**config.mk**
```make
export PLATFORM = asap7
export DESIGN_NAME = iter_int_div
export DESIGN_NICKNAME = d
export VERILOG_FILES = /design/src/rtl/int_div_pkg.sv /design/src/rtl/div_step.sv /design/src/rtl/iter_int_div.sv
export SDC_FILE = /design/constraint.sdc
export NUM_CORES = 1
export LEC_CHECK = 0
export BUFFER_PORTS_ARGS = -buffer_cell BUFx2_ASAP7_75t_R
export CAP_MARGIN = 20
export CELL_PAD_IN_SITES_DETAIL_PLACEMENT = 1
export CELL_PAD_IN_SITES_GLOBAL_PLACEMENT = 1
export CORE_MARGIN = 2
export CORE_UTILIZATION = 51
export CORNER = TC
export DETAILED_ROUTE_END_ITERATION = 7
export PLACE_DENSITY_LB_ADDON = 0.1
export SETUP_SLACK_MARGIN = 40.0
export SLEW_MARGIN = 25
export SYNTH_ARGS = -nofsm -noshare
export SYNTH_HDL_FRONTEND = slang
export SYNTH_HIERARCHICAL = 1
export SYNTH_MINIMUM_KEEP_SIZE = 0
export SYNTH_SLANG_ARGS = --single-unit
```
**constraint.sdc**
```tcl
# times in ps, capacitances in fF
create_clock -name clk -period 755 [get_ports clk]
set_clock_uncertainty 15 [all_clocks]
set_input_delay 75.5 -clock clk [delete_from_list [all_inputs] [get_ports clk]]
set_output_delay 75.5 -clock clk [all_outputs]
set_load 2 [all_outputs]
```
**src/rtl/int_div_pkg.sv**
```systemverilog
// Shared definitions for the iterative integer divider and its restoring step.
package int_div_pkg;

  localparam int unsigned W_DEF  = 32;
  localparam int unsigned CW_DEF = 6;

  // Divide-by-zero quotient; callers truncate with W'(DZ_QUOT)
  localparam logic [63:0] DZ_QUOT = '1;

  typedef enum logic [1:0] {
    IDLE = 2'd0,
    CALC = 2'd1,
    DZ   = 2'd2,
    DONE = 2'd3
  } div_state_e;

endpackage

```
**src/rtl/div_step.sv**
```systemverilog
// One combinational restoring-division step: shift in the next dividend bit, trial-subtract.
module div_step #(
  parameter int unsigned W = 32
) (
  input  logic [W-1:0] r_i,
  input  logic         q_msb_i,
  input  logic [W-1:0] d_i,
  output logic [W-1:0] r_o,
  output logic         q_bit_o
);

  logic [W+1:0] trial;

  // Keep the partial remainder's top bit so divisors above 2^(W-1) divide correctly
  always_comb begin
    trial   = {1'b0, r_i, q_msb_i} - {2'b00, d_i};
    q_bit_o = ~trial[W+1];
    r_o     = q_bit_o ? W'(trial) : {r_i[W-2:0], q_msb_i};
  end

endmodule

```
**src/rtl/iter_int_div.sv**
```systemverilog
// Iterative restoring divider, one quotient bit per cycle, commit/ack result handshake.
// Define SIGNED_DIV_EN for two's-complement operands (truncating toward zero).
module iter_int_div
  import int_div_pkg::*;
#(
  parameter int unsigned W  = W_DEF,
  parameter int unsigned CW = CW_DEF
) (
  input  logic         clk,
  input  logic         reset,
  input  logic [W-1:0] intA,
  input  logic [W-1:0] intB,
  input  logic         val_op,
  output logic         rdy_op,
  output logic [W-1:0] quot,
  output logic [W-1:0] rem,
  output logic         commit,
  input  logic         ack
);

  div_state_e    state_q, state_d;
  logic [W-1:0]  r_q, r_d, q_q, q_d, div_q, div_d;
  logic [W-1:0]  quot_q, quot_d, rem_q, rem_d;
  logic [CW-1:0] cnt_q, cnt_d;
  logic          commit_q, commit_d, rdy_q, rdy_d;

  logic [W-1:0]  mag_a_c, mag_b_c, step_r_c, step_q_c;
  logic          step_qbit_c, neg_quot_c, neg_rem_c;

`ifdef SIGNED_DIV_EN
  logic          sa_q, sa_d, sb_q, sb_d;

  assign mag_a_c    = intA[W-1] ? -intA : intA;
  assign mag_b_c    = intB[W-1] ? -intB : intB;
  assign neg_quot_c = sa_q ^ sb_q;
  assign neg_rem_c  = sa_q;
`else
  assign mag_a_c    = intA;
  assign mag_b_c    = intB;
  assign neg_quot_c = 1'b0;
  assign neg_rem_c  = 1'b0;
`endif

  div_step #(.W(W)) u_step (
    .r_i     (r_q),
    .q_msb_i (q_q[W-1]),
    .d_i     (div_q),
    .r_o     (step_r_c),
    .q_bit_o (step_qbit_c)
  );

  assign step_q_c = {q_q[W-2:0], step_qbit_c};

  always_ff @(posedge clk) begin
    if (reset) state_q <= IDLE;
    else       state_q <= state_d;
  end

  always_comb begin
    state_d = state_q;
    case (state_q)
      IDLE:    if (val_op) state_d = (intB == '0) ? DZ : CALC;
      CALC:    if (cnt_q == '0) state_d = DONE;
      DZ:      state_d = DONE;
      DONE:    if (ack) state_d = IDLE;
      default: state_d = IDLE;
    endcase
  end

  // Datapath and registered-output next values; results land on entry to DONE
  always_comb begin
    r_d      = r_q;
    q_d      = q_q;
    div_d    = div_q;
    cnt_d    = cnt_q;
    quot_d   = quot_q;
    rem_d    = rem_q;
`ifdef SIGNED_DIV_EN
    sa_d     = sa_q;
    sb_d     = sb_q;
`endif
    rdy_d    = (state_d == IDLE);
    commit_d = (state_d == DONE);
    case (state_q)
      IDLE: begin
        if (val_op) begin
          r_d   = '0;
          q_d   = mag_a_c;
          div_d = mag_b_c;
          cnt_d = CW'(W - 1);
`ifdef SIGNED_DIV_EN
          sa_d  = intA[W-1];
          sb_d  = intB[W-1];
`endif
        end
      end
      CALC: begin
        r_d = step_r_c;
        q_d = step_q_c;
        if (cnt_q != '0) begin
          cnt_d = cnt_q - CW'(1);
        end else begin
          quot_d = neg_quot_c ? -step_q_c : step_q_c;
          rem_d  = neg_rem_c  ? -step_r_c : step_r_c;
        end
      end
      DZ: begin
        quot_d = W'(DZ_QUOT);
        rem_d  = neg_rem_c ? -q_q : q_q;
      end
      default: ;
    endcase
  end

  always_ff @(posedge clk) begin
    if (reset) begin
      r_q      <= '0;
      q_q      <= '0;
      div_q    <= '0;
      cnt_q    <= '0;
      quot_q   <= '0;
      rem_q    <= '0;
      commit_q <= 1'b0;
      rdy_q    <= 1'b1;
`ifdef SIGNED_DIV_EN
      sa_q     <= 1'b0;
      sb_q     <= 1'b0;
`endif
    end else begin
      r_q      <= r_d;
      q_q      <= q_d;
      div_q    <= div_d;
      cnt_q    <= cnt_d;
      quot_q   <= quot_d;
      rem_q    <= rem_d;
      commit_q <= commit_d;
      rdy_q    <= rdy_d;
`ifdef SIGNED_DIV_EN
      sa_q     <= sa_d;
      sb_q     <= sb_d;
`endif
    end
  end

  assign rdy_op = rdy_q;
  assign commit = commit_q;
  assign quot   = quot_q;
  assign rem    = rem_q;

endmodule

```
## Word level (Yosys, flattened, before mapping)

Cells that the tools add are included.

- $lt $le $gt $ge: 0
- Reductions and logical operators: 11
- Shift-type cells: 0
- Div/mod/pow operators: 0
- Eq/ne operators: 7
- Bitwise operators: 1
- Multipliers: 0
- Multiplexer cells: 17
- $add $sub $neg: 2

Operators by type and width:

| cell | number |
|---|---|
| 32-bit one-hot mux with 2 select lines | 4 |
| 32-bit 2-to-1 mux | 5 |
| 33-bit by 32-bit subtractor with 34-bit output | 1 |
| 32-bit logical NOT | 1 |
| 6-bit 2-to-1 mux | 2 |
| 6-bit one-hot mux with 2 select lines | 1 |
| 2-bit 2-to-1 mux | 4 |
| 2-bit one-hot mux with 4 select lines | 1 |
| 2-bit equality test, second input constant | 3 |
| 6-bit logical NOT | 1 |
| 2-bit != test, second input constant | 3 |
| 2-bit AND reduction | 3 |
| 6-bit nonzero test | 1 |
| 6-bit by 1-bit subtractor with 6-bit output, second input constant | 1 |
| 2-bit logical NOT | 2 |
| 2-bit nonzero test | 2 |
| 3-bit AND reduction | 1 |
| 2-bit by 1-bit equality test with 1-bit output, second input constant | 1 |
| 1-bit NOT | 1 |

- Memory bits (writable): 0
- ROM bits: 0
- Bits in registers: 170
- Bits in latches: 0
- Memories: 0

## Logic depth before layout (Yosys ltp)

Gate-level depths: netlist of the first run.

- Word-level depth: 5
- Mapped depth: 16
- Mapped depth without buffers: 15

## Hierarchy

The synthesis of the first run kept the hierarchy.

Modules (own cells, without submodules):

| module | sequential area each (µm²) | cells each | area an instance (µm²) | instances |
|---|---|---|---|---|
| iter_int_div | 49.572 | 907 | 116.975 | 1 |
| div_step | 0.000 | 463 | 49.951 | 1 |

## Worst setup path after synthesis of the first run

No wires, ideal clock.

- Kind: reg-to-reg
- From: reg div_q[11]
- To: reg rem_q[14], in the netlist rem[14]
- Data arrival time: 419.6 ps
- Setup slack: 299.9 ps
- Stages on the path, launching flop included: 16
- Cells stage by stage: DFFHQNx1 INVx1 INVx1 AO21x1 AO32x1 AOI211x1 AOI21x1 OA211x2 NOR3x2 INVx3 BUFx4f AND2x2 XNOR2x1 OAI21x1 OA211x2 AOI211x1

- Word-level cells in the longest chain between the ends: 4

Ends and longest elaborated chain:

| item | line | text |
|---|---|---|
| start, declared | iter_int_div.sv:22 | `logic [W-1:0] r_q, r_d, q_q, q_d, div_q, div_d;` |
| start signal, assigned | iter_int_div.sv:132 | `div_q <= div_d;` |
| 33-bit by 32-bit subtractor with 34-bit output | div_step.sv:16 | `trial = {1'b0, r_i, q_msb_i} - {2'b00, d_i};` |
| 32-bit 2-to-1 mux | div_step.sv:18 | `r_o = q_bit_o ? W'(trial) : {r_i[W-2:0], q_msb_i};` |
| via step_r_c[14] | iter_int_div.sv:27 | `logic [W-1:0] mag_a_c, mag_b_c, step_r_c, step_q_c;` |
| 32-bit 2-to-1 mux | iter_int_div.sv:100 | `if (cnt_q != '0) begin` |
| 32-bit one-hot mux with 2 select lines | iter_int_div.sv:84 | `case (state_q)` |
| end signal, assigned | iter_int_div.sv:135 | `rem_q <= rem_d;` |
| end, declared | iter_int_div.sv:23 | `logic [W-1:0] quot_q, quot_d, rem_q, rem_d;` |

The timed path passes the listed nets, and every way through them passes these cells. The select of a mux whose other input is x is not followed.
A chain may end at the register's enable or synchronous reset.

## Final worst setup path of the first run

Same ends and word-level chain as after synthesis.

==> results.txt, run 1 <==
The total power is 1.151 mW. The main flop type after synthesis is DFFHQNx1. The synthesis warning total is 33. The cell taking the most area after synthesis is DFFHQNx1. The initial cell density of the core came out at 51.94%. The critical path's top delay family is compound AO/OA/AOI/OAI gates. In the global route stage, overall resource usage came out at 10.27%.

By area the synthesized netlist is led by DFFHQNx1 (30%), OA211x2 (6.3%), XNOR2x2 (5.8%). The weighted congestion at the end of routability-driven global placement came out at 0.5721. The vertical extent of the die came out at 22.09 um. Setup violations remaining at the end of the flow were counted as 0. For this design the top-level I/O count stands at 134. The number of instances in the synthesized netlist came out at 1,370.

Power spread over the standard cell area amounts to 6392 mW/mm2. After detailed routing, the average wire length per cell comes to 2.684 um. Leaving out fill and tap cells, the most frequent cell in the layout is INVx1.

Cells fill 56.04% of the core in the end. The count of unique library cells instantiated by Yosys is 49. The total count of max-transition violations in the final report came out at 0. The final period demand of the worst path came out at 554.3 ps. The number of max-cap violations came out at 0.

The average cell area after synthesis is 0.1218 um2. No sink is reached through more buffers than the 2 on the longest clock path. Across all layers, the routed design uses 12,810 vias.

Summed over all nets, the half-perimeter wirelength after detailed placement is 3098 um. The detailed-route DRC error count came out at 0. The fraction of layout cells with a size suffix above 1 is 38.37%. The number of antenna-violating nets in the routed design is 0. On the worst path, the slowest cell contributes a delay of 49 ps.

The run finished with clean final reports. The overall die area came out at 488.0 um2. The die width is 22.09 um. Clock tree synthesis selected as its root buffer the cell BUFx4. The share of the Yosys chip area taken by registers is 29.70%.

The maximum resistive drop on vdd is 1907 uV. The maximum net fanout on the critical path came out at 24. The analysis attributes to cell leakage a power of 172.5 nW. The via count of the first global-routing pass is 11,940.

The required time of the critical path came out at 809 ps. The area growth from synthesis to layout came out at 7.896%. The deepest level of the CTS H-tree is 4. The cell area after layout came out at 180.1 um2. The number of port buffers is 133. TritonCTS built the clock tree. The hold violation total from the final report is 0.

The final worst-path cycle share is 73.42%. Entering global routing, the biggest net connects 95 pins. The number of DRC violations after detailed-routing iteration 0 came out at 332. The signal on the critical path passes through INVx1, INVx1, AO21x1, AO32x1, AOI211x1, AOI21x1, OA211x2, NOR3x2, INVx3, AND2x2, XNOR2x1, OAI21x1, OA211x2, AOI211x1. The routed wire length came out at 4244 um. The instance area after placement came out at 173.6 um2. The first global-routing pass estimated 6441 um of wire.

The kind of path behind the tightest hold check is in -> reg. Adding up every negative setup slack in the final design gives 0 ps. The highest-delay cell along the critical path is DFFHQNx1. The filler cell count is 2,383. The number of nets produced by synthesis is 1,439.

The number of optimization iterations in the first detailed-route pass came out at 4. The nature of the critical path startpoint is a register. The area of the placeable core is 321.4 um2. The count of inserted antenna diode cells is 0.

The total CTS buffers came out at 17. The count of nets after finishing came out at 1,505. The worst setup path is captured at a register. The final global-route overflow total is 0. The slew at the pin with the worst max-slew slack came out at 225.4 ps. Counting flops and latches in the post-synthesis netlist gives 170. In the layout the commonest cells are INVx1 (213), DFFHQNx1 (168), BUFx2 (144), AND2x2 (106), AO21x1 (104). The mapped netlist covers 166.9 um2. The clock net in this run drives a total of 170 sinks. The clock latency on the worst-skew pair is 88 ps. The worst path buffer plus inverter count came out at 3. The critical setup path kind is reg -> reg.

The share of synthesized registers carrying an async set or reset is 0%. The relative max-transition margin is 29.57%. The top achievable clock speed is 1804 MHz. Setup repair after global routing left no endpoint under its margin. The share of Yosys cell area claimed by the top area cell type is 29.70%. After clock tree synthesis, the clock-pin slew on the worst setup and hold paths is 19 ps. The arrival time of data at the critical path endpoint is 609 ps.

The number of setup buffers added after CTS is 0. The total number of placement rows is 66. The detailed-route vias per instance is 8.101. The minimum hold slack came out at 12.62 ps.
==> through the flow <==
stage / std cells / worst slack [ps]
finish: 1581 / 200.7
global route: 1581 / 187.2
detailed placement: 1542 / 218.2
global placement: 1537 / 228.1
CTS: 1579 / 205.5
floorplan: 1370 / 299.9
==> logic make-up after synthesis <==
group / share of synthesized area (%)
AND/OR/NAND/NOR: 20.98
XOR/XNOR: 7.695
buffers and inverters: 10.83
adder cells (fa/ha/maj): 1.930
flip-flops: 29.70
AO/OA/AOI/OAI: 28.87
==> layout make-up <==
cell class / count / area [um2] / area share, %
flip-flops and latches: 170 / 49.62 / 27.55
inverters: 217 / 9.579 / 5.319
multi-input cells: 877 / 99.29 / 55.13
well taps: 132 / 3.849 / 2.137
clock buffers: 25 / 4.680 / 2.599
repair buffers: 153 / 12.16 / 6.751
clock inverters: 7 / 0.9331 / 0.5181
==> registers in the layout (all words and copies together), names as in the netlist <==
signal / count
div_q: 32
q_q: 32
quot: 32
r_q: 32
rem: 32
cnt_q: 6
state_q: 2
commit: 1
rdy_op: 1
==> report_power, final <==
part	total (mW)	internal [mW]	switching (mW)
registers	0.376	0.345	0.0308
clock network	0.244	0.132	0.111
logic	0.532	0.256	0.276
total	1.15	0.733	0.418
==> metal layers <==
layer	GRT usage [%]	vias up	wire, um
M1	-	4874	-
M2	22.81	7239	1672
M3	21.19	574	2104
M4	2.861	120	305
M5	2.882	0	161
M6	0	0	0
M7	0	-	0
==> cells in the mapped netlist (all sizes together), types with 23 or more instances <==
cell type and instances:
AND3 57, OAI21 36, AO21 105, DFFHQN 170
MAJ 23, OR2 43, AOI221 28, NAND2 38
INV 217, AND2 106, BUF 106, XNOR2 70
OA211 90, AOI21 23, AO32 38, OR3 76
==> final timing paths <==
kind | startpoint | endpoint | slack, ps | depth (start not counted)
max reg2reg | div_q[11] | rem[14] | 201 | 14
min reg2reg | rem[18] | rem[18] | 44 | 1
min | intA[20] | q_q[20] | 13 | 3
max | div_q[11] | rem[14] | 201 | 14
==> tightest hold or removal path, stage by stage <==
cell and delay, ps:
BUFx2 15, BUFx2 17, AO22x1 21
==> what timing repair did <==
item / in CTS / in global routing
endpoints found under the hold margin: 5 / 0
resized for setup: 0 / 0
hold buffers: 5 / 0
Power figures use the tool's default switching activity.
==> inputs of run 2 (changes only) <==
--- a/config.mk
+++ b/config.mk
@@ -10,7 +10,7 @@
 export CELL_PAD_IN_SITES_DETAIL_PLACEMENT = 1
 export CELL_PAD_IN_SITES_GLOBAL_PLACEMENT = 1
 export CORE_MARGIN = 2
-export CORE_UTILIZATION = 51
+export CORE_UTILIZATION = 47
 export CORNER = TC
 export DETAILED_ROUTE_END_ITERATION = 7
 export PLACE_DENSITY_LB_ADDON = 0.1
==> constraint.sdc (replaced) <==
# times in ps, capacitances in fF
create_clock -name clk -period 539 [get_ports clk]
set_clock_uncertainty 15 [all_clocks]
set_input_delay 53.9 -clock clk [delete_from_list [all_inputs] [get_ports clk]]
set_output_delay 53.9 -clock clk [all_outputs]
set_load 2 [all_outputs]
==> results.txt, run 2 (same netlist as run 1, synthesis figures left out) <==
The number of port buffers came out at 133 (unchanged). The detailed-route vias per instance came out at 7.928 (was 8.101). The deepest level of the CTS H-tree came to 4 (unchanged). The total power per unit cell area came to 8890 mW/mm2 (was 6392 mW/mm2). The commonest non-fill, non-tap cell in the layout is INVx1 (unchanged).

The CTS sink count came out at 170 (unchanged). The half-perimeter wire length after detailed placement is 3151 um (was 3098 um). The hold violation total from the final report came out at 0 (unchanged). The overall die area came out at 521.9 um2 (was 488.0 um2).

The kind of path behind the tightest hold check is in -> reg (unchanged). The weighted congestion at the end of routability-driven global placement came out at 0.5787 (was 0.5721). The relative max-transition margin is -23.92% (was 29.57%). The total number of placement rows is 69 (was 66).

The final worst-path cycle share came out at 91.65% (was 73.42%). The net switching power of the design came out at 0.5868 mW (was 0.4178 mW). The area growth from synthesis to layout was 9.486% (was 7.896%). The share of power burned in combinational logic was 45.8% (was 46.2%).

The number of max-cap violations came to 0 (unchanged). The number of optimization iterations in the first detailed-route pass came to 4 (unchanged). The filler cell count came out at 2,455 (was 2,383). The total CTS buffers came out at 17 (unchanged). The fraction of layout cells with a size suffix above 1 is 40.09% (was 38.37%). The top achievable clock speed was 2024 MHz (was 1804 MHz).

The clock latency on the worst-skew pair came out at 89 ps (was 88 ps). The clock transition time at the flip-flop clock pins of the worst setup and hold paths is 20 ps (was 19 ps). The count of nets after finishing is 1,530 (was 1,505).

The number of antenna-violating nets in the routed design is 0 (unchanged). The worst-case setup slack after placement came out at 43.79 ps (was 218.2 ps). The slew at the pin with the worst max-slew slack came to 396.5 ps (was 225.4 ps). The final period demand of the worst path came out at 494.0 ps (was 554.3 ps). The via count of the first global-routing pass is 12,070 (was 11,940). The count of inserted antenna diode cells is 0 (unchanged).

The maximum buffer depth of the clock tree is 2 (unchanged). The critical setup path kind is reg -> reg (unchanged). The type of destination of the critical path is a register (unchanged). The maximum resistive drop on vdd came out at 2521 uV (was 1907 uV).

Setup repair after global routing missed its margin: true (was false). The detail-routed net length per standard cell came out at 2.655 um (was 2.684 um). The final global-route overflow total is 0 (unchanged). The number of standard cells in the layout, taps in and fillers out was 1,612 (was 1,581). The area of the placeable core is 350.1 um2 (was 321.4 um2). The global-route wire length before repair is 6580 um (was 6441 um). The count of placed standard cells including taps is 1,552 (was 1,542). The setup TNS came to 0 ps (unchanged). The arrival time of data at the critical path endpoint came out at 546 ps (was 609 ps).

The total count of max-transition violations in the final report came out at 71 (was 0). The largest net degree at the start of global routing is 117 (was 95). The checks that failed: slew limit.

The total I/O pin count was 134 (unchanged). The die width was 22.85 um (was 22.09 um). The setup slack after layout is 44.98 ps (was 200.7 ps). The maximum net fanout on the critical path is 5 (was 24). Outcome: finished, violations left (was finished clean).

The vertical extent of the die came to 22.85 um (was 22.09 um). The via count of the routed design came out at 12,780 (was 12,810). The routed wire length is 4280 um (was 4244 um).

The portion of total power attributed to sequential cells is 32.2% (was 32.6%). The required time of the critical path is 591 ps (was 809 ps). The clock tree from TritonCTS is built (unchanged).

The cell-internal power is 1.038 mW (was 0.7333 mW). The part of the power in the clock network is 22.0% (was 21.2%). The cell chosen for the clock root is BUFx4 (unchanged). The detailed-route DRC error count came out at 0 (unchanged). The number of DRC violations after detailed-routing iteration 0 came to 298 (was 332). The initial cell density of the core came out at 47.68% (was 51.94%).

Most used cells in the layout excluding fill and tap cells: INVx1 (203), DFFHQNx1 (168), BUFx2 (161), AND2x2 (105), AO21x1 (104) (was INVx1 (213), DFFHQNx1 (168), BUFx2 (144), AND2x2 (106), AO21x1 (104)). The area taken by flip-flops and latches is 49.62 um2 (unchanged). The leakage component of the power is 175.6 nW (was 172.5 nW). The setup violation total in the final timing report is 0 (unchanged). The global-route total usage across every layer is 9.641% (was 10.27%). The nature of the critical path startpoint is a register (unchanged). The net switching share of the total power is 36.12% (was 36.29%). The area taken by multi-input logic gates came out at 99.35 um2 (was 99.29 um2).
run 2: area by class of cell:
| cell class | count | area share [%] |
|---|---|---|
| Clock buffer | 25 | 2.704 |
| Inverter | 217 | 5.329 |
| Timing Repair Buffer | 178 | 7.475 |
| Tap cell | 138 | 2.202 |
| Multi-Input combinational cell | 877 | 54.36 |
| Clock inverter | 7 | 0.7818 |
| Sequential cell | 170 | 27.15 |
run 2: stage by stage:
step                      hold WS (ps)  utilization (%)  power (mW)  instance area (um2)
after floorplan                  41.38                -       1.175                166.9
after global placement           43.18            49.61       1.266                173.7
after detailed placement         43.12            49.71       1.273                174.0
after CTS                       0.7065            52.02       1.625                182.1
after global routing            0.3933            52.20       1.677                182.8
final                            3.940            52.20       1.625                182.8
run 2: power by group through the flow:
| stage | clock network, mW | logic, mW | registers, mW |
|---|---|---|---|
| floorplan | 0 | 0.650 | 0.525 |
| global placement | 0 | 0.729 | 0.537 |
| detailed placement | 0 | 0.735 | 0.537 |
| CTS | 0.360 | 0.741 | 0.524 |
| global route | 0.370 | 0.780 | 0.527 |
| finish | 0.358 | 0.743 | 0.523 |
run 2: path summary, 6_finish.rpt:
path,from,to,slack (ps),depth (start not counted)
setup / recovery,q_q[31],rem[28],45,15
hold / removal,intA[1],q_q[1],4,4
setup reg to reg,q_q[31],rem[28],45,15
hold reg to reg,rem[17],rem[17],43,1
run 2: layer usage:
metal | track usage [%] | wire (um) | vias up
M7 | 0 | 0 | -
M6 | 0 | 0 | 0
M5 | 2.114 | 112 | 0
M4 | 2.732 | 296 | 110
M3 | 20.57 | 2191 | 594
M2 | 21.01 | 1679 | 7154
M1 | - | - | 4922
run 2: repair_timing:
action | CTS | global route
endpoints found under the setup margin | 2 | 16
pin swaps | 0 | 2
endpoints found under the hold margin | 22 | 1
gates cloned | 0 | 0
gates resized for setup | 2 | 11
hold buffers | 23 | 1
setup buffers | 0 | 4
run 2: worst max-delay path, cell delays in order (launching register included):
cell      delay, ps
DFFHQNx1         52
INVx1            16
INVx2            15
AND2x2           25
FAx1             22
AO21x1           31
AO221x1          35
AND4x1           25
OA21x2           34
OA211x2          38
OR3x1            32
AO21x1           23
XNOR2x2          32
OAI21x1          10
OA211x2          49
AOI211x1         15
==> inputs of run 3 (changes only) <==
--- a/config.mk
+++ b/config.mk
@@ -5,12 +5,13 @@
 export SDC_FILE = /design/constraint.sdc
 export NUM_CORES = 1
 export LEC_CHECK = 0
+export ABC_AREA = 1
 export BUFFER_PORTS_ARGS = -buffer_cell BUFx2_ASAP7_75t_R
 export CAP_MARGIN = 20
 export CELL_PAD_IN_SITES_DETAIL_PLACEMENT = 1
 export CELL_PAD_IN_SITES_GLOBAL_PLACEMENT = 1
 export CORE_MARGIN = 2
-export CORE_UTILIZATION = 47
+export CORE_UTILIZATION = 45
 export CORNER = TC
 export DETAILED_ROUTE_END_ITERATION = 7
 export PLACE_DENSITY_LB_ADDON = 0.1
==> results.txt, run 3 <==
The initial cell density of the core is 45.95% (was 47.68%). The part of the power in the clock network is 20.7% (was 22.0%). The total I/O pin count came out at 134 (unchanged).

The total power per unit cell area came out at 7691 mW/mm2 (was 8890 mW/mm2). The area share of fa/ha/maj cells after synthesis is 0.1069% (was 1.930%). The clock latency on the worst-skew pair came out at 103 ps (was 89 ps). The cell with the most instances after synthesis is NAND2x1 (was INVx1). The area fraction in and, or, nand and nor cells after synthesis is 29.55% (was 20.98%). The number of port buffers is 133 (unchanged).

The total number of placement rows is 75 (was 69). The portion of total power attributed to sequential cells came out at 28.2% (was 32.2%). The core utilization of the finished layout came to 53.24% (was 52.20%). The worst hold endpoint was q_q[15] (was q_q[1]). The count of unique library cells instantiated by Yosys is 30 (was 49). The arrival time of data at the critical path endpoint is 516 ps (was 546 ps).

Top cells by area, synth: DFFHQNx1 (26%), NAND2x1 (14%), NOR2x1 (10%) (was DFFHQNx1 (30%), OA211x2 (6.3%), XNOR2x2 (5.8%)). Commonest cells in the netlist: NAND2x1 (303), INVx1 (284), NOR2x1 (220) (was INVx1 (215), DFFHQNx1 (170), AND2x2 (106)). The weighted congestion at the end of routability-driven global placement is 0.5942 (was 0.5787).

The number of antenna-violating nets in the routed design came out at 0 (unchanged). The cell taking the most area after synthesis was DFFHQNx1 (unchanged). The final global-route overflow total came out at 0 (unchanged).

The vertical extent of the die came out at 24.60 um (was 22.85 um). The share of synthesized registers carrying an async set or reset came out at 0% (unchanged). The largest net degree at the start of global routing is 60 (was 117). The hold violation total from the final report is 0 (unchanged). The maximum net fanout on the critical path came to 19 (was 5). The share of Yosys cell area claimed by the top area cell type came out at 25.96% (was 29.70%). The fraction of layout cells with a size suffix above 1 is 29.44% (was 40.09%). The total power came out at 1.701 mW (was 1.625 mW).

The final worst-path cycle share is 84.34% (was 91.65%). The count of buffers added by post-CTS timing repair for setup was 0 (unchanged). The net switching power of the design came out at 0.7547 mW (was 0.5868 mW).

The maximum resistive drop on vdd is 2559 uV (was 2521 uV). The commonest non-fill, non-tap cell in the layout is BUFx2 (was INVx1). The top achievable clock speed came out at 2200 MHz (was 2024 MHz). The main combinational cell family by area after synthesis is simple AND/OR/NAND/NOR gates (was compound AO/OA/AOI/OAI gates).

The average cell area after synthesis came out at 0.1121 um2 (was 0.1218 um2). The routed wire length came out at 5045 um (was 4280 um). The area growth from synthesis to layout is 15.86% (was 9.486%).

The launch instance of the worst min-delay path is intA[15] (was intA[1]). The routed wire length on M3 is 2593 um (was 2191 um). The filler cell count is 3,163 (was 2,455). The deepest level of the CTS H-tree was 4 (unchanged). Setup repair after global routing missed its margin: false (was true). Most used cells in the layout excluding fill and tap cells: BUFx2 (336), NAND2x1 (303), INVx1 (283), NOR2x1 (220), DFFHQNx1 (170) (was INVx1 (203), DFFHQNx1 (168), BUFx2 (161), AND2x2 (105), AO21x1 (104)).

The post-synthesis instance area came to 190.9 um2 (was 166.9 um2). The net switching share of the total power came out at 44.36% (was 36.12%). The relative max-transition margin is 44.42% (was -23.92%). The overall die area came out at 605.1 um2 (was 521.9 um2).

The sum of M4 wire segment lengths after detailed routing came out at 298 um (was 296 um). The number of hold-repair buffers added at the cts stage came out at 188 (was 23). Outcome: finished clean (was finished, violations left). The total count of max-transition violations in the final report was 0 (was 71).

The number of instances resized during post-cts repair is 0 (was 2). The via count of the first global-routing pass came to 14,120 (was 12,070). The count of nets after finishing is 2,070 (was 1,530). The detail-routed net length per standard cell came out at 2.331 um (was 2.655 um). The via count of the routed design came out at 14,650 (was 12,780). The setup violation total in the final timing report came out at 0 (unchanged). The critical setup path kind is reg -> reg (unchanged). The count of inserted antenna diode cells is 0 (unchanged).

The cell-internal power is 0.9464 mW (was 1.038 mW). The die width is 24.60 um (was 22.85 um). The number of instances in the synthesized netlist is 1,704 (was 1,370). The total CTS buffers is 17 (unchanged). The cell chosen for the clock root is BUFx4 (unchanged).

The kind of path behind the tightest hold check is in -> reg (unchanged). The setup TNS came out at 0 ps (unchanged). The clock tree from TritonCTS is built (unchanged). The required time of the critical path came out at 600 ps (was 591 ps).

The number of nets produced by synthesis is 1,773 (was 1,439). The synthesis warning total was 33 (unchanged). The main flop type after synthesis is DFFHQNx1 (unchanged).

The global-route wire length before repair is 7740 um (was 6580 um). The detailed-route DRC error count is 0 (unchanged). The area of the placeable core is 415.5 um2 (was 350.1 um2). The final period demand of the worst path is 454.6 ps (was 494.0 ps). The length of routed wiring on M2 came out at 1995 um (was 1679 um). The maximum buffer depth of the clock tree is 2 (unchanged). The capture point of the worst reg-to-reg path is r_q[25] (was rem[28]). The leakage component of the power came to 204.7 nW (was 175.6 nW). The compound-cell area share of the yosys netlist came out at 26.70% (was 28.87%). The area share of xor/xnor cells in the synthesized design is 6.666% (was 7.695%). The slew at the pin with the worst max-slew slack is 177.9 ps (was 396.5 ps).

The type of destination of the critical path is a register (unchanged). The number of cells on the worst reg-to-reg path came out at 14 (was 15). The CTS sink count is 170 (unchanged).

The minimum hold slack came to 7.799 ps (was 3.940 ps). The detailed-route vias per instance was 6.772 (was 7.928). The proportion of synthesized chip area in sequential cells is 25.96% (was 29.70%).

The start of the worst register-to-register path is r_q[18] (was q_q[31]). The number of DRC violations after detailed-routing iteration 0 came out at 189 (was 298). The clock transition time at the flip-flop clock pins of the worst setup and hold paths came out at 20 ps (about the same).

The share of power burned in combinational logic is 51.1% (was 45.8%). The number of flip-flops and latches in the synthesized netlist is 170 (unchanged). The number of optimization iterations in the first detailed-route pass is 4 (unchanged).

The number of max-cap violations was 0 (unchanged). The nature of the critical path startpoint was a register (unchanged). The global-route total usage across every layer came out at 10.08% (was 9.641%). The number of cells on the worst hold path is 6 (was 4). The half-perimeter wire length after detailed placement is 3774 um (was 3151 um). The minimum setup slack among reg-to-reg paths came out at 84 ps (was 45 ps).
## run 3: cell count changes after synthesis, sizes merged, moves of 42 or more
cell	change
NAND2	+271
NOR2	+218
AOI21	+118
OAI21	+107
OA211	-89
INV	+76
OR3	-76
AND2	-69
OA21	+47
OR2	-42
## run 3: cell families (layout without fill, tap and decap cells)
| family | count (synthesis) | after routing |
|---|---|---|
| DFF | 170 | 170 |
| adders and majority gates | 1 | 1 |
| xor gates and xnor gates | 79 | 79 |
| buffers and inverters | 373 | 683 |
| and+or+nand+nor | 624 | 624 |
| AOI/OAI and AO/OA | 457 | 457 |
## run 3: how the worst max path moves through the flow
stage                  from       to  slack [ps]  cells after the start
floorplan           q_q[31]  r_q[14]         131                     16
detailed placement  q_q[31]  r_q[14]          85                     16
global route        r_q[18]  r_q[26]          67                     14
finish              r_q[18]  r_q[25]          84                     14
global placement    q_q[31]  r_q[14]          91                     16
CTS                 q_q[31]  r_q[14]          84                     16
## run 3: layer usage
layer  vias up  GRT usage, %  part of all wire, %
M1        5873             -                    -
M2        8135         21.70                   40
M3         513         21.40                   51
M4         133         2.930                  5.9
M5           0         2.690                  3.1
M6           0             0                    0
M7           -             0                    0
## run 3: power by group through the flow
stage	sequential, mW	clock (mW)	combinational (mW)
2_1_floorplan	0.492	0	0.737
3_3_place_gp	0.495	0	0.828
3_5_place_dp	0.496	0	0.831
4_1_cts	0.481	0.358	0.869
5_1_grt	0.483	0.370	0.912
6_report	0.480	0.352	0.869
## run 3: area by class of cell
class | instances | area, um2 | share of cell area (%)
Timing Repair Buffer | 358 | 26.83 | 12.13
Sequential cell | 170 | 49.57 | 22.41
Tap cell | 150 | 4.374 | 1.977
Clock buffer | 19 | 3.922 | 1.773
Clock inverter | 13 | 3.222 | 1.457
Multi-Input combinational cell | 1161 | 120.3 | 54.39
Inverter | 293 | 12.98 | 5.866
## run 3: worst max-delay path, cell delays in order (launching register included)
cell	delay, ps
DFFHQNx1	50
INVx1	37
XOR2x1	42
NOR2x1	28
NAND2x2	23
NOR2x1	21
INVx2	14
NOR2x1	17
AOI21x1	17
BUFx3	47
NAND2x1	19
NAND2x1	22
AND3x1	26
AO21x1	16
AND2x2	20
## run 3: per-stage QoR
stage / instance area [um2] / worst slack, ps / instances
4_1_cts: 220.1 / 83.96 / 2148
3_5_place_dp: 199.2 / 85.07 / 1928
5_1_grt: 221.2 / 66.73 / 2164
2_1_floorplan: 190.9 / 130.5 / 1704
3_3_place_gp: 199.2 / 91.03 / 1928
6_report: 221.2 / 84.38 / 2164
